Note: the PDK is modified. The flow below ran on ASAP7 with modified .lib files, in which the cells' delays, pin capacitances and power were randomly rescaled. The results are therefore not those of the original ASAP7. The other PDK files (.lef, .gds, wire RC) are unchanged.

**config.mk**
```make
export PLATFORM = asap7
export DESIGN_NAME = pipeline_hazard_ctrl
export DESIGN_NICKNAME = d
export VERILOG_FILES = /design/src/rtl/pipe_ctrl_pkg.sv /design/src/rtl/pipeline_hazard_ctrl_fwd_unit.sv /design/src/rtl/pipeline_hazard_ctrl.sv
export SDC_FILE = /design/constraint.sdc
export NUM_CORES = 1
export LEC_CHECK = 0
export BUFFER_PORTS_ARGS = -buffer_cell BUFx4_ASAP7_75t_R
export CAP_MARGIN = 10
export CORE_MARGIN = 1
export CORE_UTILIZATION = 38
export CORNER = TC
export CTS_BUF_LIST = BUFx8_ASAP7_75t_R
export DETAILED_ROUTE_END_ITERATION = 8
export GPL_TIMING_DRIVEN = 0
export PLACE_DENSITY_LB_ADDON = 0.15
export SYNTH_ARGS = -nofsm -noshare
export SYNTH_HDL_FRONTEND = slang
export SYNTH_SLANG_ARGS = --single-unit
export TC_NLDM_LIB_FILES = /design/modified/asap7sc7p5t_AO_RVT_TT_nldm_211120.lib /design/modified/asap7sc7p5t_INVBUF_RVT_TT_nldm_220122.lib /design/modified/asap7sc7p5t_OA_RVT_TT_nldm_211120.lib /design/modified/asap7sc7p5t_SIMPLE_RVT_TT_nldm_211120.lib /design/modified/asap7sc7p5t_SEQ_RVT_TT_nldm_220123.lib
```
**constraint.sdc**
```tcl
# times in ps, capacitances in fF
create_clock -name clk -period 250 [get_ports clk]
set_input_delay 37.5 -clock clk [delete_from_list [all_inputs] [get_ports clk]]
set_output_delay 37.5 -clock clk [all_outputs]
set_load 0.5 [all_outputs]
```
**src/rtl/pipe_ctrl_pkg.sv**
```systemverilog
// Shared types and constants for the pipeline hazard controller.
// Performance counters in the top are built only when HAZ_PERF_CNT_EN is defined.
package pipe_ctrl_pkg;

    typedef enum logic [1:0] {
        RUN      = 2'd0,
        MEM_WAIT = 2'd1,
        DRAIN    = 2'd2,
        HALTED   = 2'd3
    } hazard_state_t;

    localparam logic [1:0] FWD_RF  = 2'b00;
    localparam logic [1:0] FWD_WB  = 2'b01;
    localparam logic [1:0] FWD_MEM = 2'b10;

    localparam int RA_W_DEFAULT = 5;

endpackage

```
**src/rtl/pipeline_hazard_ctrl_fwd_unit.sv**
```systemverilog
// Forwarding select for one ALU operand: EX/MEM result wins over MEM/WB,
// and register 0 is never forwarded.
module fwd_unit
    import pipe_ctrl_pkg::*;
#(
    parameter int RA_W = RA_W_DEFAULT
) (
    input  logic [RA_W-1:0] src,
    input  logic [RA_W-1:0] mem_rd,
    input  logic            mem_reg_write,
    input  logic [RA_W-1:0] wb_rd,
    input  logic            wb_reg_write,
    output logic [1:0]      sel
);

    logic mem_hit;
    logic wb_hit;

    assign mem_hit = mem_reg_write && (mem_rd != '0) && (mem_rd == src);
    assign wb_hit  = wb_reg_write && (wb_rd != '0) && (wb_rd == src);

    always_comb begin
        sel = FWD_RF;
        if (mem_hit) begin
            sel = FWD_MEM;
        end else if (wb_hit) begin
            sel = FWD_WB;
        end
    end

endmodule

```
**src/rtl/pipeline_hazard_ctrl.sv**
```systemverilog
// Pipeline sequencer: stage enables/flushes, load-use stalls, branch flushes,
// data-memory freezes, halt/drain/resume; perf counters under HAZ_PERF_CNT_EN.
module pipeline_hazard_ctrl
    import pipe_ctrl_pkg::*;
#(
    parameter int RA_W      = RA_W_DEFAULT,
    parameter int DRAIN_CNT = 4,
    parameter int CNT_W     = 32
) (
    input  logic             clk,
    input  logic             rst,
    input  logic [RA_W-1:0]  id_rs,
    input  logic [RA_W-1:0]  id_rt,
    input  logic             id_uses_rt,
    input  logic [RA_W-1:0]  ex_rs,
    input  logic [RA_W-1:0]  ex_rt,
    input  logic [RA_W-1:0]  ex_rd,
    input  logic             ex_mem_read,
    input  logic             ex_branch_taken,
    input  logic [RA_W-1:0]  mem_rd,
    input  logic             mem_reg_write,
    input  logic [RA_W-1:0]  wb_rd,
    input  logic             wb_reg_write,
    input  logic             dmem_req,
    input  logic             dmem_ready,
    input  logic             halt_req,
    input  logic             resume,
    output logic             pc_en,
    output logic             if_id_en,
    output logic             id_ex_en,
    output logic             ex_mem_en,
    output logic             mem_wb_en,
    output logic             if_id_flush,
    output logic             id_ex_flush,
    output logic [1:0]       fwd_a,
    output logic [1:0]       fwd_b,
    output logic             halted,
    output logic [CNT_W-1:0] stall_cycles,
    output logic [CNT_W-1:0] flush_count
);

    localparam int DC_W = $clog2(DRAIN_CNT + 1);

    hazard_state_t   state;
    hazard_state_t   state_nxt;
    logic [DC_W-1:0] drain_cnt;
    logic [DC_W-1:0] drain_cnt_nxt;

    logic [1:0] fwd_a_raw;
    logic [1:0] fwd_b_raw;
    logic       load_use;
    logic       freeze;
    logic       stall_ev;
    logic       flush_ev;

    logic c_pc_en, c_if_id_en, c_id_ex_en, c_ex_mem_en, c_mem_wb_en;
    logic c_if_id_flush, c_id_ex_flush;

    fwd_unit #(.RA_W(RA_W)) u_fwd_a (
        .src           (ex_rs),
        .mem_rd        (mem_rd),
        .mem_reg_write (mem_reg_write),
        .wb_rd         (wb_rd),
        .wb_reg_write  (wb_reg_write),
        .sel           (fwd_a_raw)
    );

    fwd_unit #(.RA_W(RA_W)) u_fwd_b (
        .src           (ex_rt),
        .mem_rd        (mem_rd),
        .mem_reg_write (mem_reg_write),
        .wb_rd         (wb_rd),
        .wb_reg_write  (wb_reg_write),
        .sel           (fwd_b_raw)
    );

    assign load_use = ex_mem_read && (ex_rd != '0) &&
                      ((ex_rd == id_rs) || (id_uses_rt && (ex_rd == id_rt)));
    assign freeze   = dmem_req && !dmem_ready;

    always_comb begin
        state_nxt     = state;
        drain_cnt_nxt = drain_cnt;
        stall_ev      = 1'b0;
        flush_ev      = 1'b0;
        c_pc_en       = 1'b0;
        c_if_id_en    = 1'b0;
        c_id_ex_en    = 1'b0;
        c_ex_mem_en   = 1'b0;
        c_mem_wb_en   = 1'b0;
        c_if_id_flush = 1'b0;
        c_id_ex_flush = 1'b0;

        if (state == HALTED) begin
            if (resume) begin
                state_nxt = RUN;
            end
        end else if (freeze) begin
            // Branch and load-use are not consumed while frozen; they are seen again on release.
            stall_ev = 1'b1;
            if (state == RUN) begin
                state_nxt = MEM_WAIT;
            end
        end else begin
            c_pc_en     = 1'b1;
            c_if_id_en  = 1'b1;
            c_id_ex_en  = 1'b1;
            c_ex_mem_en = 1'b1;
            c_mem_wb_en = 1'b1;
            if (ex_branch_taken) begin
                c_if_id_flush = 1'b1;
                c_id_ex_flush = 1'b1;
                flush_ev      = 1'b1;
            end else if (load_use) begin
                c_pc_en       = 1'b0;
                c_if_id_en    = 1'b0;
                c_id_ex_flush = 1'b1;
                stall_ev      = 1'b1;
            end

            if (state == DRAIN) begin
                // Keep fetch blocked while ID..WB empty out; a taken branch still redirects the PC.
                c_if_id_flush = 1'b1;
                if (!ex_branch_taken) begin
                    c_pc_en = 1'b0;
                end
                if (!stall_ev) begin
                    drain_cnt_nxt = drain_cnt - DC_W'(1);
                    if (drain_cnt == DC_W'(1)) begin
                        state_nxt = HALTED;
                    end
                end
            end else begin
                state_nxt = RUN;
                if (!ex_branch_taken && !load_use && halt_req) begin
                    c_pc_en       = 1'b0;
                    c_if_id_flush = 1'b1;
                    drain_cnt_nxt = DC_W'(DRAIN_CNT);
                    state_nxt     = DRAIN;
                end
            end
        end
    end

    always_ff @(posedge clk or posedge rst) begin
        if (rst) begin
            state     <= RUN;
            drain_cnt <= '0;
        end else begin
            state     <= state_nxt;
            drain_cnt <= drain_cnt_nxt;
        end
    end

    // Reset forces every control output low in the same cycle, before any clock edge.
    assign pc_en       = !rst && c_pc_en;
    assign if_id_en    = !rst && c_if_id_en;
    assign id_ex_en    = !rst && c_id_ex_en;
    assign ex_mem_en   = !rst && c_ex_mem_en;
    assign mem_wb_en   = !rst && c_mem_wb_en;
    assign if_id_flush = !rst && c_if_id_flush;
    assign id_ex_flush = !rst && c_id_ex_flush;
    assign fwd_a       = rst ? FWD_RF : fwd_a_raw;
    assign fwd_b       = rst ? FWD_RF : fwd_b_raw;
    assign halted      = !rst && (state == HALTED);

`ifdef HAZ_PERF_CNT_EN
    logic [CNT_W-1:0] stall_q;
    logic [CNT_W-1:0] flush_q;

    always_ff @(posedge clk or posedge rst) begin
        if (rst) begin
            stall_q <= '0;
            flush_q <= '0;
        end else begin
            if (stall_ev && (stall_q != '1)) begin
                stall_q <= stall_q + CNT_W'(1);
            end
            if (flush_ev && (flush_q != '1)) begin
                flush_q <= flush_q + CNT_W'(1);
            end
        end
    end

    assign stall_cycles = stall_q;
    assign flush_count  = flush_q;
`else
    logic unused_perf;
    assign unused_perf  = stall_ev ^ flush_ev;
    assign stall_cycles = '0;
    assign flush_count  = '0;
`endif

endmodule

```
**asap7_excerpts/config.mk**
```make
# Some lines of asap7/config.mk
# The design's config.mk overrides what is set with ?=.
export DONT_USE_CELLS          = *x1p*_ASAP7* *xp*_ASAP7*
export DONT_USE_CELLS          += SDF* ICG*
export MIN_ROUTING_LAYER       ?= M2
export MIN_CLK_ROUTING_LAYER   ?= M4
export MAX_ROUTING_LAYER       ?= M7
```
**asap7_excerpts/tech.lef**
```lef
# Some lines of asap7/lef/asap7_tech_1x_201209.lef
LAYER M1
  TYPE ROUTING ;
  DIRECTION VERTICAL ;
  PITCH 0.036 ;
  WIDTH 0.018 ;
END M1
LAYER M2
  TYPE ROUTING ;
  DIRECTION HORIZONTAL ;
  WIDTH 0.018 ;
  PITCH 0.045 0.036 ;
END M2
LAYER M3
  TYPE ROUTING ;
  DIRECTION VERTICAL ;
  PITCH 0.036 ;
  WIDTH 0.018 ;
END M3
LAYER M4
  TYPE ROUTING ;
  DIRECTION HORIZONTAL ;
  PITCH 0.048 ;
  WIDTH 0.024 ;
END M4
LAYER M5
  TYPE ROUTING ;
  DIRECTION VERTICAL ;
  PITCH 0.048 ;
  WIDTH 0.024 ;
END M5
LAYER M6
  TYPE ROUTING ;
  DIRECTION HORIZONTAL ;
  PITCH 0.064 ;
  WIDTH 0.032 ;
END M6
LAYER M7
  TYPE ROUTING ;
  DIRECTION VERTICAL ;
  PITCH 0.064 ;
  WIDTH 0.032 ;
  TYPE ROUTING ;
  DIRECTION VERTICAL ;
END M7
# Some lines of asap7/lef/asap7sc7p5t_28_R_1x_220121a.lef
SITE asap7sc7p5t
  CLASS CORE ;
  SIZE 0.054 BY 0.270 ;
END asap7sc7p5t
```
**asap7_excerpts/setRC.tcl**
```tcl
# Some lines of asap7/setRC.tcl
# Resistance in kohm and capacitance in fF, per um of wire. Final timing uses extracted values instead.
set_layer_rc -layer M2 -resistance 4.62311E-02 -capacitance 1.84542E-01
set_layer_rc -layer M3 -resistance 3.63251E-02 -capacitance 1.53955E-01
set_layer_rc -layer M4 -resistance 2.03083E-02 -capacitance 1.89434E-01
set_layer_rc -layer M5 -resistance 1.93005E-02 -capacitance 1.71593E-01
set_layer_rc -layer M6 -resistance 1.18619E-02 -capacitance 1.76146E-01
set_layer_rc -layer M7 -resistance 1.25311E-02 -capacitance 1.47030E-01
set_wire_rc -signal -resistance 3.23151E-02 -capacitance 1.73323E-01
set_wire_rc -clock -resistance 5.13971E-02 -capacitance 1.44549E-01
```
**asap7_excerpts/modified/cells.lib**
```liberty
/* modified .lib: these are not the original PDK's values */
/* Excerpt of the modified library that the flow read. It holds, for a selection of cell families,
   the type with the most total area after synthesis of run 1. It also covers part of the worst
   setup path after synthesis of run 1. Delay tables are given for some arcs of that path, cut to
   the rows and columns near its slews and loads. Of an arc's conditions, only those that set its
   delay on the path are kept. Further tables are examples, with their first few index points only.
   All files have the units and conditions of the first. Other cells, attributes and tables are
   omitted. */
/* /design/modified/asap7sc7p5t_AO_RVT_TT_nldm_211120.lib (modified) */
library (asap7sc7p5t_AO_RVT_TT_nldm_211120) {
  delay_model : table_lookup;
  capacitive_load_unit (1,ff);
  leakage_power_unit : "1pW";
  time_unit : "1ps";
  voltage_unit : "1V";
  nom_voltage : 0.7;
  lu_table_template (delay_template_7x7_x1) {
    variable_1 : input_net_transition;
    variable_2 : total_output_net_capacitance;
  }
  cell (AO221x2_ASAP7_75t_R) {
    area : 0.16038;
    leakage_power () {
      value : 142.95;
    }
    pin (Y) {
      direction : output;
      function : "(A1 * A2) + (B1 * B2) + (C)";
      timing () {
        related_pin : "B2";
        timing_sense : positive_unate;
        timing_type : combinational;
        when : "(A1 * !A2 * B1 * !C)";
        cell_fall (delay_template_7x7_x1) {
          index_1 ("20, 40");
          index_2 ("2.88, 5.76");
          values ( \
            "49.8374, 57.6721", \
            "57.1391, 64.9358" \
          );
        }
      }
    }
    pin (A1) {
      direction : input;
      capacitance : 0.527912;
      rise_capacitance : 0.520125;
      fall_capacitance : 0.527912;
    }
    pin (A2) {
      direction : input;
      capacitance : 0.48959;
      rise_capacitance : 0.487362;
      fall_capacitance : 0.48959;
    }
    pin (B1) {
      direction : input;
      capacitance : 0.579666;
      rise_capacitance : 0.579454;
      fall_capacitance : 0.579666;
    }
    pin (B2) {
      direction : input;
      capacitance : 0.542882;
      rise_capacitance : 0.542882;
      fall_capacitance : 0.53671;
    }
    pin (C) {
      direction : input;
      capacitance : 0.539037;
      rise_capacitance : 0.531672;
      fall_capacitance : 0.539037;
    }
  }
}
/* /design/modified/asap7sc7p5t_INVBUF_RVT_TT_nldm_220122.lib (modified) */
library (asap7sc7p5t_INVBUF_RVT_TT_nldm_211120) {
  lu_table_template (delay_template_7x7_x1) {
    variable_1 : input_net_transition;
    variable_2 : total_output_net_capacitance;
  }
  power_lut_template (power_template_7x7_x1) {
    variable_1 : input_transition_time;
    variable_2 : total_output_net_capacitance;
  }
  cell (BUFx2_ASAP7_75t_R) {
    area : 0.0729;
    leakage_power () {
      value : 132.333;
    }
    pin (Y) {
      direction : output;
      function : "A";
      timing () {
        related_pin : "A";
        timing_sense : positive_unate;
        timing_type : combinational;
        cell_rise (delay_template_7x7_x1) {
          index_1 ("5, 10");
          index_2 ("1.44, 2.88, 5.76");
          values ( \
            "11.826, 14.1413, 18.3136", \
            "13.0674, 15.3341, 19.5828" \
          );
        }
      }
      internal_power () {
        related_pin : "A";
        rise_power (power_template_7x7_x1) {
          index_1 ("5, 10");
          index_2 ("1.44, 2.88");
          values ( \
            "0.213765, 0.223988", \
            "0.209282, 0.218656" \
          );
        }
      }
    }
    pin (A) {
      direction : input;
      capacitance : 0.550307;
      rise_capacitance : 0.550307;
      fall_capacitance : 0.550257;
    }
  }
  cell (INVx1_ASAP7_75t_R) {
    area : 0.04374;
    leakage_power () {
      value : 48.6009;
    }
    pin (Y) {
      direction : output;
      function : "!A";
      timing () {
        related_pin : "A";
        timing_sense : negative_unate;
        timing_type : combinational;
        cell_rise (delay_template_7x7_x1) {
          index_1 ("40, 80");
          index_2 ("2.88, 5.76");
          values ( \
            "29.9303, 42.3596", \
            "41.0651, 57.5788" \
          );
        }
      }
    }
    pin (A) {
      direction : input;
      capacitance : 0.551736;
      rise_capacitance : 0.551736;
      fall_capacitance : 0.551486;
    }
  }
}
/* /design/modified/asap7sc7p5t_OA_RVT_TT_nldm_211120.lib (modified) */
library (asap7sc7p5t_OA_RVT_TT_nldm_211120) {
  lu_table_template (delay_template_7x7_x1) {
    variable_1 : input_net_transition;
    variable_2 : total_output_net_capacitance;
  }
  cell (OAI21x1_ASAP7_75t_R) {
    area : 0.11664;
    leakage_power () {
      value : 88.2536;
    }
    pin (Y) {
      direction : output;
      function : "(!A1 * !A2) + (!B)";
      timing () {
        related_pin : "B";
        timing_sense : negative_unate;
        timing_type : combinational;
        when : "(!A1 * A2)";
        cell_rise (delay_template_7x7_x1) {
          index_1 ("10, 20, 40");
          index_2 ("0.72, 1.44, 2.88");
          values ( \
            "6.3101, 7.65706, 10.0772", \
            "8.35013, 10.1895, 13.1873", \
            "11.1076, 13.7281, 17.857" \
          );
        }
      }
    }
    pin (A1) {
      direction : input;
      capacitance : 1.42387;
      rise_capacitance : 1.42387;
      fall_capacitance : 1.40422;
    }
    pin (A2) {
      direction : input;
      capacitance : 1.2192;
      rise_capacitance : 1.2192;
      fall_capacitance : 1.2191;
    }
    pin (B) {
      direction : input;
      capacitance : 1.60088;
      rise_capacitance : 1.59814;
      fall_capacitance : 1.60088;
    }
  }
}
/* /design/modified/asap7sc7p5t_SIMPLE_RVT_TT_nldm_211120.lib (modified) */
library (asap7sc7p5t_SIMPLE_RVT_TT_nldm_211120) {
  lu_table_template (delay_template_7x7_x1) {
    variable_1 : input_net_transition;
    variable_2 : total_output_net_capacitance;
  }
  power_lut_template (power_template_7x7_x1) {
    variable_1 : input_transition_time;
    variable_2 : total_output_net_capacitance;
  }
  cell (AND4x1_ASAP7_75t_R) {
    area : 0.10206;
    leakage_power () {
      value : 93.0491;
    }
    pin (Y) {
      direction : output;
      function : "(A * B * C * D)";
      timing () {
        related_pin : "A";
        timing_sense : positive_unate;
        timing_type : combinational;
        cell_rise (delay_template_7x7_x1) {
          index_1 ("5, 10, 20");
          index_2 ("0.72, 1.44, 2.88");
          values ( \
            "16.6422, 19.2489, 23.66", \
            "17.3555, 19.9845, 24.363", \
            "19.0068, 21.6107, 26.0068" \
          );
        }
      }
    }
    pin (A) {
      direction : input;
      capacitance : 0.529212;
      rise_capacitance : 0.528182;
      fall_capacitance : 0.529212;
    }
    pin (B) {
      direction : input;
      capacitance : 0.491744;
      rise_capacitance : 0.491744;
      fall_capacitance : 0.48164;
    }
    pin (C) {
      direction : input;
      capacitance : 0.488881;
      rise_capacitance : 0.488881;
      fall_capacitance : 0.47712;
    }
    pin (D) {
      direction : input;
      capacitance : 0.505323;
      rise_capacitance : 0.505323;
      fall_capacitance : 0.493774;
    }
  }
  cell (NAND2x1_ASAP7_75t_R) {
    area : 0.08748;
    leakage_power () {
      value : 57.4784;
    }
    pin (Y) {
      direction : output;
      function : "(!A) + (!B)";
      timing () {
        related_pin : "A";
        timing_sense : negative_unate;
        timing_type : combinational;
        cell_fall (delay_template_7x7_x1) {
          index_1 ("20, 40, 80");
          index_2 ("1.44, 2.88");
          values ( \
            "12.221, 16.3566", \
            "15.1675, 20.0016", \
            "19.077, 25.2636" \
          );
        }
      }
    }
    pin (A) {
      direction : input;
      capacitance : 1.00999;
      rise_capacitance : 1.00999;
      fall_capacitance : 0.97305;
    }
    pin (B) {
      direction : input;
      capacitance : 1.01014;
      rise_capacitance : 1.00862;
      fall_capacitance : 1.01014;
    }
  }
  cell (NOR2x1_ASAP7_75t_R) {
    area : 0.08748;
    leakage_power () {
      value : 58.2646;
    }
    pin (Y) {
      direction : output;
      function : "(!A * !B)";
      timing () {
        related_pin : "A";
        timing_sense : negative_unate;
        timing_type : combinational;
        cell_rise (delay_template_7x7_x1) {
          index_1 ("5, 10");
          index_2 ("0.72, 1.44, 2.88");
          values ( \
            "9.4011, 12.243, 17.8417", \
            "10.9242, 13.7885, 19.4163" \
          );
        }
      }
    }
    pin (A) {
      direction : input;
      capacitance : 1.20163;
      rise_capacitance : 1.15649;
      fall_capacitance : 1.20163;
    }
    pin (B) {
      direction : input;
      capacitance : 1.22062;
      rise_capacitance : 1.22062;
      fall_capacitance : 1.21765;
    }
  }
  cell (OR3x1_ASAP7_75t_R) {
    area : 0.08748;
    leakage_power () {
      value : 106.689;
    }
    pin (Y) {
      direction : output;
      function : "(A) + (B) + (C)";
    }
    pin (A) {
      direction : input;
      capacitance : 0.508698;
      rise_capacitance : 0.508698;
      fall_capacitance : 0.506894;
    }
    pin (B) {
      direction : input;
      capacitance : 0.475633;
      rise_capacitance : 0.465899;
      fall_capacitance : 0.475633;
    }
    pin (C) {
      direction : input;
      capacitance : 0.475879;
      rise_capacitance : 0.465237;
      fall_capacitance : 0.475879;
    }
  }
  cell (OR4x2_ASAP7_75t_R) {
    area : 0.11664;
    pin (Y) {
      direction : output;
      function : "(A) + (B) + (C) + (D)";
      timing () {
        related_pin : "D";
        timing_sense : positive_unate;
        timing_type : combinational;
        cell_fall (delay_template_7x7_x1) {
          index_1 ("20, 40, 80");
          index_2 ("1.44, 2.88");
          values ( \
            "31.425, 34.4814", \
            "33.6107, 36.675", \
            "37.2452, 40.3675" \
          );
        }
      }
    }
    pin (A) {
      direction : input;
      capacitance : 0.511057;
      rise_capacitance : 0.511057;
      fall_capacitance : 0.510184;
    }
    pin (B) {
      direction : input;
      capacitance : 0.474356;
      rise_capacitance : 0.464278;
      fall_capacitance : 0.474356;
    }
    pin (C) {
      direction : input;
      capacitance : 0.471559;
      rise_capacitance : 0.461773;
      fall_capacitance : 0.471559;
    }
    pin (D) {
      direction : input;
      capacitance : 0.486535;
      rise_capacitance : 0.475954;
      fall_capacitance : 0.486535;
    }
  }
  cell (TIEHIx1_ASAP7_75t_R) {
    area : 0.04374;
    leakage_power () {
      value : 0.552405;
    }
    pin (H) {
      direction : output;
      function : "1";
    }
  }
  cell (XNOR2x1_ASAP7_75t_R) {
    area : 0.17496;
    leakage_power () {
      value : 213.76;
    }
    pin (Y) {
      direction : output;
      function : "(A * B) + (!A * !B)";
      timing () {
        related_pin : "A";
        timing_sense : positive_unate;
        timing_type : combinational;
        when : "B";
        cell_rise (delay_template_7x7_x1) {
          index_1 ("5, 10, 20");
          index_2 ("0.72, 1.44, 2.88");
          values ( \
            "22.1099, 24.6024, 28.5796", \
            "23.7566, 26.1394, 30.208", \
            "27.3473, 29.7183, 33.8345" \
          );
        }
      }
      internal_power () {
        related_pin : "B";
        when : "!A";
        rise_power (power_template_7x7_x1) {
          index_1 ("5, 10, 20");
          index_2 ("0.72, 1.44");
          values ( \
            "0.474851, 0.477649", \
            "0.470912, 0.473298", \
            "0.466573, 0.468541" \
          );
        }
      }
    }
    pin (A) {
      direction : input;
      capacitance : 1.47397;
      rise_capacitance : 1.44177;
      fall_capacitance : 1.47397;
    }
    pin (B) {
      direction : input;
      capacitance : 1.47086;
      rise_capacitance : 1.46028;
      fall_capacitance : 1.47086;
    }
  }
}
/* /design/modified/asap7sc7p5t_SEQ_RVT_TT_nldm_220123.lib (modified) */
library (asap7sc7p5t_SEQ_RVT_TT_nldm_220123) {
  lu_table_template (delay_template_7x7) {
    variable_1 : input_net_transition;
    variable_2 : total_output_net_capacitance;
  }
  power_lut_template (passive_power_template_7x1) {
    variable_1 : input_transition_time;
  }
  cell (DFFASRHQNx1_ASAP7_75t_R) {
    area : 0.37908;
    leakage_power () {
      value : 285.669;
    }
    pin (QN) {
      direction : output;
      function : "IQN";
      timing () {
        related_pin : "CLK";
        timing_sense : non_unate;
        timing_type : rising_edge;
        cell_fall (delay_template_7x7) {
          index_1 ("5, 10");
          index_2 ("1.44, 2.88, 5.76");
          values ( \
            "64.5276, 74.6099, 89.5163", \
            "66.4423, 76.5294, 91.4357" \
          );
        }
      }
    }
    pin (CLK) {
      direction : input;
      capacitance : 0.573995;
      rise_capacitance : 0.573995;
      fall_capacitance : 0.571759;
      internal_power () {
        when : "(!D * !RESETN * !SETN * !QN)";
        rise_power (passive_power_template_7x1) {
          index_1 ("5, 10, 20");
          values ( \
            "0.312406, 0.309006, 0.303297" \
          );
        }
      }
    }
    pin (D) {
      direction : input;
      capacitance : 0.696482;
      rise_capacitance : 0.696482;
      fall_capacitance : 0.692856;
    }
    pin (RESETN) {
      direction : input;
      capacitance : 0.91734;
      rise_capacitance : 0.91734;
      fall_capacitance : 0.914282;
    }
    pin (SETN) {
      direction : input;
      capacitance : 1.33852;
      rise_capacitance : 1.33578;
      fall_capacitance : 1.33852;
    }
    ff (IQN,IQNN) {
      clear : "!SETN";
      clocked_on : "CLK";
      next_state : "!D";
      preset : "!RESETN";
    }
  }
}
```
Results with the modified .lib:
== Yosys cells after proc, flatten, opt, wreduce, memory -nomap -nowiden ==
Index checks and enable logic that the tools add are counted.
Storage, ports and cells
  bits in registers: 5
  output and inout bits: 76
  logic and storage cells: 89
Operators by class
  $add $sub $neg: 1
  equal/unequal tests: 14
  mux-type cells: 40
  bitwise gates (word level): 2
  reductions and logical operators: 30
Operator list (number)
  $eq 5x5->1: 6
  $mux 1: 25
  $mux 2: 12
  $logic_and 1x1->1: 18
  $reduce_bool 5->1: 3
  $mux 3: 3
  $reduce_and 4->1: 2
  $eq 2x2->1 const B: 2
  $logic_not 1->1: 4
  $ne 2x2->1 const B: 2
  $ne 4x3->1 const B: 1
  $ne 4x4->1 const B: 1
  $eq 3x1->1 const B: 1
  $ne 3x1->1 const B: 1
  $sub 3x1->3 const B: 1
  $logic_not 2->1: 1
  $not 1->1: 2
  $reduce_bool 2->1: 1
  $logic_or 1x1->1: 1

== Longest topological paths before layout ==
Gate-level depths: netlist of run 1.
  word-level depth: 12
  depth in mapped cells: 6

== Hierarchy ==
A second synthesis of run 1 with hierarchy kept.
Unflattened totals
  cell total of the unflattened synthesis: 193
  area, all modules: 20.558 um^2
By module, submodules not included
  pipeline_hazard_ctrl: instances 1, cells an instance 149, area each 14.813 um^2
  fwd_unit: instances 2, cells an instance 22, area each 2.872 um^2

== Worst setup path after synthesis of run 1 ==
Ideal clock, no wire load.
  path type: register to register
  from: register state[1]
  to: register drain_cnt[1]
  library setup time: 29.5 ps
  data arrival time: 234.8 ps
  data required time: 220.5 ps
  slack: -14.3 ps
  stages on the path, launching flop included: 6
  buffers on the path: 0
  cell sequence: DFFASRHQNx1 > INVx1 > NAND2x1 > AO221x2 > OR4x2 > OAI21x1
Between the ends
  cells in the longest elaborated chain, start to end: 3
RTL lines
  start, declared: line pipeline_hazard_ctrl.sv:44  | hazard_state_t state;
  start signal, assigned: line pipeline_hazard_ctrl.sv:150  | state <= state_nxt;
  $eq 2x2->1, on equally long branches: line pipeline_hazard_ctrl.sv:121, pipeline_hazard_ctrl.sv:94
  $ne 2x2->1 (no source line) (tied with other cells)
  $reduce_and 4->1 (no source line)
  end signal, assigned: line pipeline_hazard_ctrl.sv:151  | drain_cnt <= drain_cnt_nxt;
  end, declared: line pipeline_hazard_ctrl.sv:46  | logic [DC_W-1:0] drain_cnt;
Several ways; a longest one is shown, not always the timed one.
A chain may end at the register's enable or synchronous reset.

== Worst setup path after layout of run 1 ==
  from: input port ex_rd[3]
  to: output port if_id_flush
Between the ends
  cells in the longest elaborated chain, start to end: 12
RTL lines
  start, declared: line pipeline_hazard_ctrl.sv:17  | input logic [RA_W-1:0] ex_rd,
  $eq 5x5->1: line pipeline_hazard_ctrl.sv:78  | ((ex_rd == id_rs) || (id_uses_rt && (ex_rd == id_rt)));
  $logic_and 1x1->1: line pipeline_hazard_ctrl.sv:78
  $logic_or 1x1->1: line pipeline_hazard_ctrl.sv:78
  $logic_and 1x1->1 (*): line pipeline_hazard_ctrl.sv:77  | assign load_use = ex_mem_read && (ex_rd != '0) &&
  $logic_not 1->1 (*): line pipeline_hazard_ctrl.sv:135  | if (!ex_branch_taken && !load_use && halt_req) begin
  $logic_and 1x1->1 (*) (2 in a row): line pipeline_hazard_ctrl.sv:135
  $mux 1 (*): line pipeline_hazard_ctrl.sv:135
  $mux 1 (*): line pipeline_hazard_ctrl.sv:121  | if (state == DRAIN) begin
  $mux 1 (*): line pipeline_hazard_ctrl.sv:98  | end else if (freeze) begin
  $mux 1 (*): line pipeline_hazard_ctrl.sv:94  | if (state == HALTED) begin
  $logic_and 1x1->1 (*): line pipeline_hazard_ctrl.sv:161  | assign if_id_flush = !rst && c_if_id_flush;
  end, declared: line pipeline_hazard_ctrl.sv:33  | output logic if_id_flush,
Mark *: on every way between the ends. The rest lies on a longest branch, timed or not.

== Use of the excerpt's cells after synthesis of run 1 ==
Instances and area
  BUFx2: number 68, area of all instances 4.957 um^2
  DFFASRHQNx1: number 5, area of all instances 1.895 um^2
  XNOR2x1: number 10, area of all instances 1.750 um^2
  AND4x1: number 7, area of all instances 0.714 um^2
  OAI21x1: number 5, area of all instances 0.583 um^2
  NAND2x1: number 6, area of all instances 0.525 um^2
  OR3x1: number 5, area of all instances 0.437 um^2
  INVx1: number 8, area of all instances 0.350 um^2
  AO221x2: number 2, area of all instances 0.321 um^2
  NOR2x1: number 3, area of all instances 0.262 um^2
  OR4x2: number 1, area of all instances 0.117 um^2
  TIEHIx1: number 1, area of all instances 0.044 um^2
  other types (16): number 50, area of all instances 6.357 um^2
  total: number 171, area of all instances 18.312 um^2

== Slew, load and delay along the worst setup path after synthesis of run 1 ==
Ideal clock, no wire load.
Launch
  path type: register to register
  clock arrival at the launching flip-flop: 0.0 ps
Arcs
  DFFASRHQNx1: timing arc CLK -> QN, edge in and out rise -> fall, input slew 0.0 ps, load 4.20 fF, cell delay 79.5 ps, output arrival 79.5 ps
  INVx1: timing arc A -> Y, edge in and out fall -> rise, input slew 51.7 ps, load 4.98 fF, cell delay 43.1 ps, output arrival 122.7 ps
  NAND2x1: timing arc A -> Y, edge in and out rise -> fall, input slew 56.3 ps, load 2.05 fF, cell delay 19.1 ps, output arrival 141.7 ps
  AO221x2: timing arc B2 -> Y, edge in and out fall -> fall, input slew 20.6 ps, load 3.61 fF, cell delay 52.1 ps, output arrival 193.8 ps
  OR4x2: timing arc D -> Y, edge in and out fall -> fall, input slew 26.1 ps, load 2.35 fF, cell delay 34.0 ps, output arrival 227.8 ps
  OAI21x1: timing arc B -> Y, edge in and out fall -> rise, input slew 13.4 ps, load 0.70 fF, cell delay 7.0 ps, output arrival 234.8 ps
End of the path
  data arrival time: 234.8 ps
  data required time: 220.5 ps
  slack: -14.3 ps

Results with the modified .lib:
==> impl_metrics.xml, run 1 <==
<?xml version="1.0" encoding="UTF-8"?>
<metrics>
  <group name="status">
    <metric name="status" unit="">completed</metric>
  </group>
  <group name="power">
    <metric name="leakage" unit="nW">25.60</metric>
    <metric name="max-vdd-ir-drop" unit="µV">3045</metric>
    <metric name="power.total" unit="W">0.0003487</metric>
    <metric name="power_density" unit="nW/µm²">11880</metric>
  </group>
  <group name="detailed_routing">
    <metric name="drc" unit="">0</metric>
    <metric name="detailedRoute.firstIterationViolations" unit="">29</metric>
    <metric name="route.m4.wl" unit="µm">79</metric>
    <metric name="drt-vias-per-instance" unit="">4.537</metric>
    <metric name="drt.antenna.violating_nets" unit="">0</metric>
    <metric name="m2Wirelength" unit="µm">137</metric>
    <metric name="m3RoutedLength" unit="µm">172</metric>
    <metric name="wirelength" unit="µm">432</metric>
    <metric name="maxUsedRoutingLayer" unit="">M5</metric>
    <metric name="wl_per_cell" unit="µm">1.227</metric>
    <metric name="via_count" unit="">1597</metric>
    <metric name="drt_pass1_iterations" unit="">3</metric>
  </group>
  <group name="yosys">
    <metric name="sequential_element_share_of_the_synthesized_area" unit="%">10.35</metric>
    <metric name="synth_top_cells_by_area" unit="">BUFx2_ASAP7_75t_R 27%, DFFASRHQNx1_ASAP7_75t_R 10%, XNOR2x1_ASAP7_75t_R 9.6%</metric>
    <metric name="synth_top_cell_area_share" unit="%">27.07</metric>
    <metric name="syn-mean-instance-area" unit="µm²">0.1071</metric>
    <metric name="yosys_register_bits" unit="">5</metric>
    <metric name="yosys.area_share.xor_xnor" unit="%">27.07</metric>
    <metric name="post_synth_num_cell_types" unit="">28</metric>
    <metric name="post_synth_fa_ha_maj_area_fraction" unit="%">0</metric>
    <metric name="ys_warn_count" unit="">1</metric>
    <metric name="post_synth_and_or_nand_nor_area_fraction" unit="%">20.54</metric>
    <metric name="synth_top_cell_by_area" unit="">BUFx2_ASAP7_75t_R</metric>
    <metric name="synth_compound_area_share" unit="%">12.58</metric>
    <metric name="post_synth_instance_area" unit="µm²">18.31</metric>
    <metric name="synth_cells" unit="">171</metric>
    <metric name="synth_comb_area_leader" unit="">buffers and inverters</metric>
  </group>
  <group name="hold_path">
    <metric name="worst_hold_path_type" unit="">in2async</metric>
  </group>
  <group name="cts">
    <metric name="cts-root-to-sink-buffers" unit="">2</metric>
    <metric name="cts_hold_buf" unit="">0</metric>
    <metric name="cts_inserted_buffers" unit="">3</metric>
    <metric name="clock_tree_from_tritoncts" unit="">done</metric>
    <metric name="post_cts.resized_instances" unit="">0</metric>
    <metric name="worst_skew_pair.late_latency" unit="ps">28</metric>
    <metric name="clkSlewWorstSetupHoldPaths" unit="ps">7</metric>
    <metric name="clk_root_buffer_cell" unit="">BUFx8_ASAP7_75t_R</metric>
    <metric name="cts_sinks" unit="">5</metric>
    <metric name="ctsHtreeMaxLevel" unit="">1</metric>
  </group>
  <group name="critical_path">
    <metric name="worst_setup_path_startpoint" unit="">ex_rd[3]</metric>
    <metric name="critical_path_peak_fanout" unit="">3</metric>
    <metric name="critical_path.endpoint_type" unit="">primary output</metric>
    <metric name="cp-start-kind" unit="">input pin</metric>
    <metric name="path_class" unit="">in2out</metric>
    <metric name="rrSetupSlack" unit="ps">15</metric>
    <metric name="worst_r2r_path_depth" unit="">5</metric>
    <metric name="crit_required" unit="ps">213</metric>
    <metric name="critical_path.reg2reg.startpoint" unit="">state[1]</metric>
    <metric name="destination_of_the_critical_timing_path" unit="">if_id_flush</metric>
    <metric name="timing.rr.end" unit="">drain_cnt[1]</metric>
    <metric name="cp_data_arrival_time" unit="ps">205</metric>
  </group>
  <group name="sta">
    <metric name="clock.fmax" unit="GHz">4.121</metric>
    <metric name="fin_ws" unit="ps">7.362</metric>
    <metric name="timing_worst_slew_pin_value" unit="ps">61.12</metric>
    <metric name="grt_setup_unrepaired" unit="">false</metric>
    <metric name="clock_skew" unit="ps">0.4157</metric>
    <metric name="min_period_over_period" unit="%">97.06</metric>
    <metric name="slew_viol_final" unit="">0</metric>
    <metric name="relSlewSlack" unit="%">80.90</metric>
    <metric name="finalHoldViolations" unit="">0</metric>
    <metric name="timing.final.setup_violations" unit="">0</metric>
    <metric name="period_minus_slack" unit="ps">242.6</metric>
  </group>
  <group name="floorplan">
    <metric name="pin_count" unit="">122</metric>
    <metric name="fp-row-count" unit="">25</metric>
    <metric name="chipHeight" unit="µm">8.941</metric>
    <metric name="floorplan_die_area" unit="µm²">79.94</metric>
    <metric name="coreArea" unit="µm²">46.66</metric>
    <metric name="starting_density_of_the_core" unit="%">39.25</metric>
    <metric name="horizontal_die_dimension" unit="µm">8.941</metric>
  </group>
  <group name="grt">
    <metric name="global_route_wire_length_before_repair" unit="µm">658</metric>
    <metric name="maximum_number_of_pins_on_one_net_before_global_route_repair" unit="">10</metric>
    <metric name="grt_remaining_overflow" unit="">0</metric>
    <metric name="grt_usage" unit="%">6.458</metric>
    <metric name="first_global_vias" unit="">1576</metric>
  </group>
  <group name="layout">
    <metric name="synthToLayoutAreaGrowth" unit="%">60.27</metric>
    <metric name="layout.area.seq" unit="µm²">1.895</metric>
    <metric name="multiInputGateArea" unit="µm²">11.02</metric>
    <metric name="drive_gt1_share" unit="%">55.30</metric>
    <metric name="antenna_cells_inserted" unit="">0</metric>
    <metric name="fillers" unit="">281</metric>
    <metric name="nNetsFinal" unit="">349</metric>
    <metric name="layout.core_utilization" unit="%">62.91</metric>
  </group>
  <group name="placement">
    <metric name="io_buffer_count" unit="">56</metric>
    <metric name="routabilityCongestion" unit="">0.5336</metric>
    <metric name="dp_hpwl" unit="µm">405.9</metric>
    <metric name="dpl_worst_slack" unit="ps">-17.60</metric>
  </group>
  <group name="job">
    <metric name="drv.max_cap_violation_count" unit="">0</metric>
  </group>
</metrics>
-- power by group --
part           internal [W]  switching (W)
sequential        0.0000452     0.00000764
clock             0.0000509      0.0000119
combinational      0.000145      0.0000881
total              0.000241       0.000108
-- worst min-delay path by stage --
stage             start       end  depth (start not counted)  slack [ps]
6_report            rst  state[0]                          2          23
5_1_grt             rst  state[0]                          2          25
4_1_cts             rst  state[0]                          2          24
3_5_place_dp        rst  state[0]                          2          53
3_3_place_gp        rst  state[1]                          2          53
2_1_floorplan  dmem_req  state[1]                          2          46
-- timing repair --
item / in CTS / in global routing
setup buffers: 3 / 1
pin swaps: 1 / 2
setup endpoints to repair: 4 / 1
gates cloned: 0 / 0
-- kinds of logic (layout without fill, tap and decap cells) --
| logic type | after synthesis | after routing |
|---|---|---|
| buffers and inverters | 76 | 140 |
| and+or+nand+nor | 39 | 39 |
| xor gates and xnor gates | 30 | 30 |
| AOI/OAI and AO/OA | 19 | 19 |
| DFF | 5 | 5 |
| other | 2 | 69 |
-- critical path: stages --
cell                 delay (ps)
BUFx4_ASAP7_75t_R            16
XNOR2x1_ASAP7_75t_R          24
AND5x1_ASAP7_75t_R           27
AO21x2_ASAP7_75t_R           25
NAND3x1_ASAP7_75t_R          13
AO221x1_ASAP7_75t_R          34
AND2x2_ASAP7_75t_R           12
BUFx4_ASAP7_75t_R            16
-- stage by stage --
stage               hold slack [ps]  instances  cell area [µm²]  TNS (ps)
floorplan                     45.73        238            21.26    -1.132
CTS                           24.06        351            29.26         0
global route                  25.48        352            29.35         0
global placement              52.76        344            28.43    -37.32
finish                        22.74        352            29.35         0
detailed placement            53.13        344            28.43    -34.69
-- layout by cell type, fill, tap and decap left out, types with 5 or more instances in the layout --
cell / count
AND4x1_ASAP7_75t_R: 7
AND2x2_ASAP7_75t_R: 6
BUFx4_ASAP7_75t_R: 56
XNOR2x1_ASAP7_75t_R: 10
TIEHIx1_ASAP7_75t_R: 5
NAND2x1_ASAP7_75t_R: 6
INVx1_ASAP7_75t_R: 8
OA21x2_ASAP7_75t_R: 5
XNOR2x2_ASAP7_75t_R: 10
DFFASRHQNx1_ASAP7_75t_R: 5
TIELOx1_ASAP7_75t_R: 64
OR3x1_ASAP7_75t_R: 5
BUFx2_ASAP7_75t_R: 68
XOR2x2_ASAP7_75t_R: 10
OAI21x1_ASAP7_75t_R: 5
-- metal layers --
layer	track usage, %	vias to the layer above
M7	0	-
M6	0	0
M5	4.121	0
M4	4.460	58
M3	11.32	141
M2	12.24	721
M1	-	677
-- synthesized netlist by cell type --
cell / instances
BUFx2_ASAP7_75t_R: 68
NOR2x1_ASAP7_75t_R: 3
AO21x2_ASAP7_75t_R: 1
OR5x1_ASAP7_75t_R: 3
AND2x2_ASAP7_75t_R: 6
AND3x1_ASAP7_75t_R: 4
OA21x2_ASAP7_75t_R: 5
OR4x2_ASAP7_75t_R: 1
OAI21x1_ASAP7_75t_R: 5
AOI21x1_ASAP7_75t_R: 2
INVx1_ASAP7_75t_R: 8
AND4x1_ASAP7_75t_R: 7
XNOR2x1_ASAP7_75t_R: 10
AO21x1_ASAP7_75t_R: 1
AO221x1_ASAP7_75t_R: 1
DFFASRHQNx1_ASAP7_75t_R: 5
NAND2x1_ASAP7_75t_R: 6
OR3x1_ASAP7_75t_R: 5
TIEHIx1_ASAP7_75t_R: 1
XOR2x2_ASAP7_75t_R: 10
AO221x2_ASAP7_75t_R: 2
AND5x1_ASAP7_75t_R: 1
NAND3x1_ASAP7_75t_R: 1
XNOR2x2_ASAP7_75t_R: 10
TIELOx1_ASAP7_75t_R: 1
OR4x1_ASAP7_75t_R: 2
OAI22x1_ASAP7_75t_R: 1
AOI211x1_ASAP7_75t_R: 1
-- cell type report --
class	instances	area share (%)
Tap cell	50	4.968
Inverter	8	1.242
Clock buffer	3	1.788
Buffer	68	16.89
Multi-Input combinational cell	88	37.56
Clock inverter	1	0.1490
Tie cell	69	10.28
Timing Repair Buffer	60	20.67
Sequential cell	5	6.458
-- sequential cells by signal, indices dropped and copies added, names as in the netlist --
signal     cells
drain_cnt      3
state          2
(Power assumes the default switching activity.)
==> run 2, diff against run 1 <==
--- a/config.mk
+++ b/config.mk
@@ -8,13 +8,16 @@
 export BUFFER_PORTS_ARGS = -buffer_cell BUFx4_ASAP7_75t_R
 export CAP_MARGIN = 10
 export CORE_MARGIN = 1
-export CORE_UTILIZATION = 38
+export CORE_UTILIZATION = 39
 export CORNER = TC
-export CTS_BUF_LIST = BUFx8_ASAP7_75t_R
+export CTS_BUF_LIST = BUFx4_ASAP7_75t_R BUFx8_ASAP7_75t_R
 export DETAILED_ROUTE_END_ITERATION = 8
+export GPL_ROUTABILITY_DRIVEN = 0
 export GPL_TIMING_DRIVEN = 0
 export PLACE_DENSITY_LB_ADDON = 0.15
 export SYNTH_ARGS = -nofsm -noshare
 export SYNTH_HDL_FRONTEND = slang
+export SYNTH_HIERARCHICAL = 1
+export SYNTH_MINIMUM_KEEP_SIZE = 0
 export SYNTH_SLANG_ARGS = --single-unit
 export TC_NLDM_LIB_FILES = /design/modified/asap7sc7p5t_AO_RVT_TT_nldm_211120.lib /design/modified/asap7sc7p5t_INVBUF_RVT_TT_nldm_220122.lib /design/modified/asap7sc7p5t_OA_RVT_TT_nldm_211120.lib /design/modified/asap7sc7p5t_SIMPLE_RVT_TT_nldm_211120.lib /design/modified/asap7sc7p5t_SEQ_RVT_TT_nldm_220123.lib
Results with the modified .lib:
==> impl_metrics.xml, run 2 <==
<?xml version="1.0" encoding="UTF-8"?>
<metrics>
  <group name="status">
    <metric name="status" unit="">completed</metric>
  </group>
  <group name="grt">
    <metric name="grt_remaining_overflow" unit="">0</metric>
    <metric name="global_route_wire_length_before_repair" unit="µm">713</metric>
    <metric name="maximum_number_of_pins_on_one_net_before_global_route_repair" unit="">10</metric>
    <metric name="grt_usage" unit="%">6.411</metric>
    <metric name="first_global_vias" unit="">1782</metric>
  </group>
  <group name="detailed_routing">
    <metric name="drc" unit="">0</metric>
    <metric name="drt-vias-per-instance" unit="">4.677</metric>
    <metric name="drt.antenna.violating_nets" unit="">0</metric>
    <metric name="wirelength" unit="µm">456</metric>
    <metric name="via_count" unit="">1782</metric>
    <metric name="drt_pass1_iterations" unit="">3</metric>
    <metric name="wl_per_cell" unit="µm">1.197</metric>
    <metric name="detailedRoute.firstIterationViolations" unit="">30</metric>
  </group>
  <group name="cts">
    <metric name="worst_skew_pair.late_latency" unit="ps">31</metric>
    <metric name="cts_inserted_buffers" unit="">3</metric>
    <metric name="clock_tree_from_tritoncts" unit="">done</metric>
    <metric name="cts_sinks" unit="">5</metric>
    <metric name="cts_hold_buf" unit="">0</metric>
    <metric name="clkSlewWorstSetupHoldPaths" unit="ps">8</metric>
    <metric name="clk_root_buffer_cell" unit="">BUFx4_ASAP7_75t_R</metric>
    <metric name="cts-root-to-sink-buffers" unit="">2</metric>
    <metric name="ctsHtreeMaxLevel" unit="">1</metric>
  </group>
  <group name="critical_path">
    <metric name="cp-start-kind" unit="">flop</metric>
    <metric name="critical_path_peak_fanout" unit="">6</metric>
    <metric name="cpMaxStageDelayCell" unit="">DFFASRHQNx1_ASAP7_75t_R</metric>
    <metric name="critical_path.endpoint_type" unit="">primary output</metric>
    <metric name="critical_path.reg2reg.startpoint" unit="">state[0]</metric>
    <metric name="worst_r2r_path_depth" unit="">7</metric>
    <metric name="path_class" unit="">reg2out</metric>
    <metric name="cp_cell_sequence" unit="">BUFx3 -&gt; NOR2x2 -&gt; AO21x1 -&gt; NOR2x1 -&gt; OA21x2 -&gt; BUFx6f</metric>
    <metric name="timing.rr.end" unit="">state[0]</metric>
    <metric name="rrSetupSlack" unit="ps">25</metric>
    <metric name="cp_data_arrival_time" unit="ps">210</metric>
    <metric name="max_stage_delay" unit="ps">58</metric>
    <metric name="crit_required" unit="ps">213</metric>
  </group>
  <group name="yosys">
    <metric name="syn-mean-instance-area" unit="µm²">0.1065</metric>
    <metric name="synth_top_cell_area_share" unit="%">24.47</metric>
    <metric name="synth_top_cell_by_area" unit="">BUFx2_ASAP7_75t_R</metric>
    <metric name="ys_warn_count" unit="">34</metric>
    <metric name="synth_top_cells_by_area" unit="">BUFx2_ASAP7_75t_R 24%, XNOR2x1_ASAP7_75t_R 14%, DFFASRHQNx1_ASAP7_75t_R 9.2%</metric>
    <metric name="asyncSetResetFlopFracSynth" unit="%">100.0</metric>
    <metric name="yosys.cell_count.top_type" unit="">BUFx2_ASAP7_75t_R</metric>
    <metric name="post_synth_most_frequent_cells" unit="">69 x BUFx2_ASAP7_75t_R, 16 x XNOR2x1_ASAP7_75t_R, 14 x AND2x2_ASAP7_75t_R, 12 x INVx1_ASAP7_75t_R, 10 x XNOR2x2_ASAP7_75t_R</metric>
    <metric name="post_synth_instance_area" unit="µm²">20.56</metric>
    <metric name="sequential_element_share_of_the_synthesized_area" unit="%">9.220</metric>
    <metric name="yosys_register_bits" unit="">5</metric>
    <metric name="synth_cells" unit="">193</metric>
    <metric name="ys.flop_type" unit="">DFFASRHQNx1_ASAP7_75t_R</metric>
    <metric name="post_synth_num_cell_types" unit="">28</metric>
  </group>
  <group name="sta">
    <metric name="timing_worst_slew_pin_value" unit="ps">73.35</metric>
    <metric name="grt_setup_unrepaired" unit="">true</metric>
    <metric name="slew_viol_final" unit="">0</metric>
    <metric name="clock_skew" unit="ps">0.8137</metric>
    <metric name="relSlewSlack" unit="%">77.08</metric>
    <metric name="min_period_over_period" unit="%">99.04</metric>
    <metric name="timing.hold.ws" unit="ps">22.70</metric>
    <metric name="clock.fmax" unit="GHz">4.039</metric>
    <metric name="timing.final.setup_violations" unit="">0</metric>
    <metric name="finalHoldViolations" unit="">0</metric>
    <metric name="fin_tns_setup" unit="ps">0</metric>
    <metric name="period_minus_slack" unit="ps">247.6</metric>
  </group>
  <group name="placement">
    <metric name="io_buffer_count" unit="">57</metric>
    <metric name="dp_hpwl" unit="µm">416.2</metric>
    <metric name="place_inst" unit="">369</metric>
    <metric name="detailed_place.area" unit="µm²">30.82</metric>
  </group>
  <group name="job">
    <metric name="drv.max_cap_violation_count" unit="">0</metric>
  </group>
  <group name="layout">
    <metric name="fin_area" unit="µm²">32.05</metric>
    <metric name="nNetsFinal" unit="">376</metric>
    <metric name="final-instance-count-excl-fill" unit="">381</metric>
    <metric name="drive_gt1_share" unit="%">54.41</metric>
    <metric name="largest-register" unit="">drain_cnt</metric>
    <metric name="flip_flop_count_of_the_largest_register_all_copies_and_words_added" unit="">3</metric>
    <metric name="most-common-layout-cells" unit="">68 x BUFx2_ASAP7_75t_R, 64 x TIELOx1_ASAP7_75t_R, 60 x BUFx4_ASAP7_75t_R, 16 x XNOR2x1_ASAP7_75t_R, 14 x AND2x2_ASAP7_75t_R</metric>
    <metric name="synthToLayoutAreaGrowth" unit="%">55.88</metric>
    <metric name="top_regs" unit="">drain_cnt x3, state x2</metric>
    <metric name="antenna_cells_inserted" unit="">0</metric>
    <metric name="layout.cells.most_common" unit="">BUFx2_ASAP7_75t_R</metric>
  </group>
  <group name="floorplan">
    <metric name="pin_count" unit="">122</metric>
    <metric name="chipHeight" unit="µm">9.260</metric>
    <metric name="starting_density_of_the_core" unit="%">40.78</metric>
    <metric name="fp-row-count" unit="">26</metric>
    <metric name="floorplan_die_area" unit="µm²">85.75</metric>
    <metric name="horizontal_die_dimension" unit="µm">9.260</metric>
    <metric name="coreArea" unit="µm²">50.42</metric>
  </group>
  <group name="power">
    <metric name="power.total" unit="W">0.0003524</metric>
    <metric name="max-vdd-ir-drop" unit="µV">3415</metric>
    <metric name="power_density" unit="nW/µm²">11000</metric>
    <metric name="leakage" unit="nW">27.86</metric>
  </group>
  <group name="hold_path">
    <metric name="worst_hold_path_type" unit="">in2async</metric>
  </group>
</metrics>
[run 2: logic make-up after synthesis]
kind of cell	after synthesis	share of synthesized area (%)
AOI/OAI and AO/OA	23	13.62
xor gates and xnor gates	26	21.42
buffers and inverters	81	27.02
DFF	5	9.220
other	2	0.4255
and+or+nand+nor	56	28.30
[run 2: report_power, final]
part / switching (W) / total, W / internal [W]
sequential: 0.00000935 / 0.0000547 / 0.0000454
combinational: 0.0000895 / 0.000252 / 0.000163
clock: 0.0000106 / 0.0000456 / 0.0000350
[run 2: worst max path at each step]
stage               cells after the start      from     endpoint
CTS                                     7  state[1]        pc_en
global route                            6  state[1]  id_ex_flush
finish                                  6  state[0]  id_ex_flush
global placement                        7  ex_rd[2]  if_id_flush
floorplan                               5  state[0]     state[1]
detailed placement                      7  ex_rd[2]  if_id_flush
[run 2: routing by layer]
metal | vias up | wire length, µm | share of wire (%) | track usage [%]
M1 | 752 | - | - | -
M2 | 805 | 149 | 33 | 11.34
M3 | 158 | 187 | 41 | 11.32
M4 | 67 | 65 | 14 | 4.910
M5 | 0 | 53 | 12 | 4.389
M6 | 0 | 0 | 0 | 0
M7 | - | 0 | 0 | 0
[run 2: timing repair]
item	in CTS	in global routing
gates resized for setup	3	1
pin swaps	2	3
setup buffers	6	2
setup endpoints to repair	7	6
[run 2: area by class of cell]
| cell class | count | area (µm²) |
|---|---|---|
| buffer | 69 | 5.045 |
| clock buffer | 4 | 0.4082 |
| fill | 304 | 18.37 |
| inverter | 12 | 0.5249 |
| multi-input combinational | 105 | 13.08 |
| sequential | 5 | 1.895 |
| tap | 52 | 1.516 |
| tie | 69 | 3.018 |
| timing repair buffer | 65 | 6.561 |
[run 2: through the flow]
step           util, %  setup WS (ps)
2_1_floorplan        -          25.59
3_3_place_gp     61.13          3.402
3_5_place_dp     61.13          3.277
4_1_cts          63.16         0.8185
5_1_grt          63.56         -3.103
6_report         63.56          2.409
[run 2: critical path: cells and delay by family, from the launching register on]
kind                   cells  cell delay, ps
AOI/OAI and AO/OA          2              57
and+or+nand+nor            2              37
buffers and inverters      2              26
DFF                        1              58
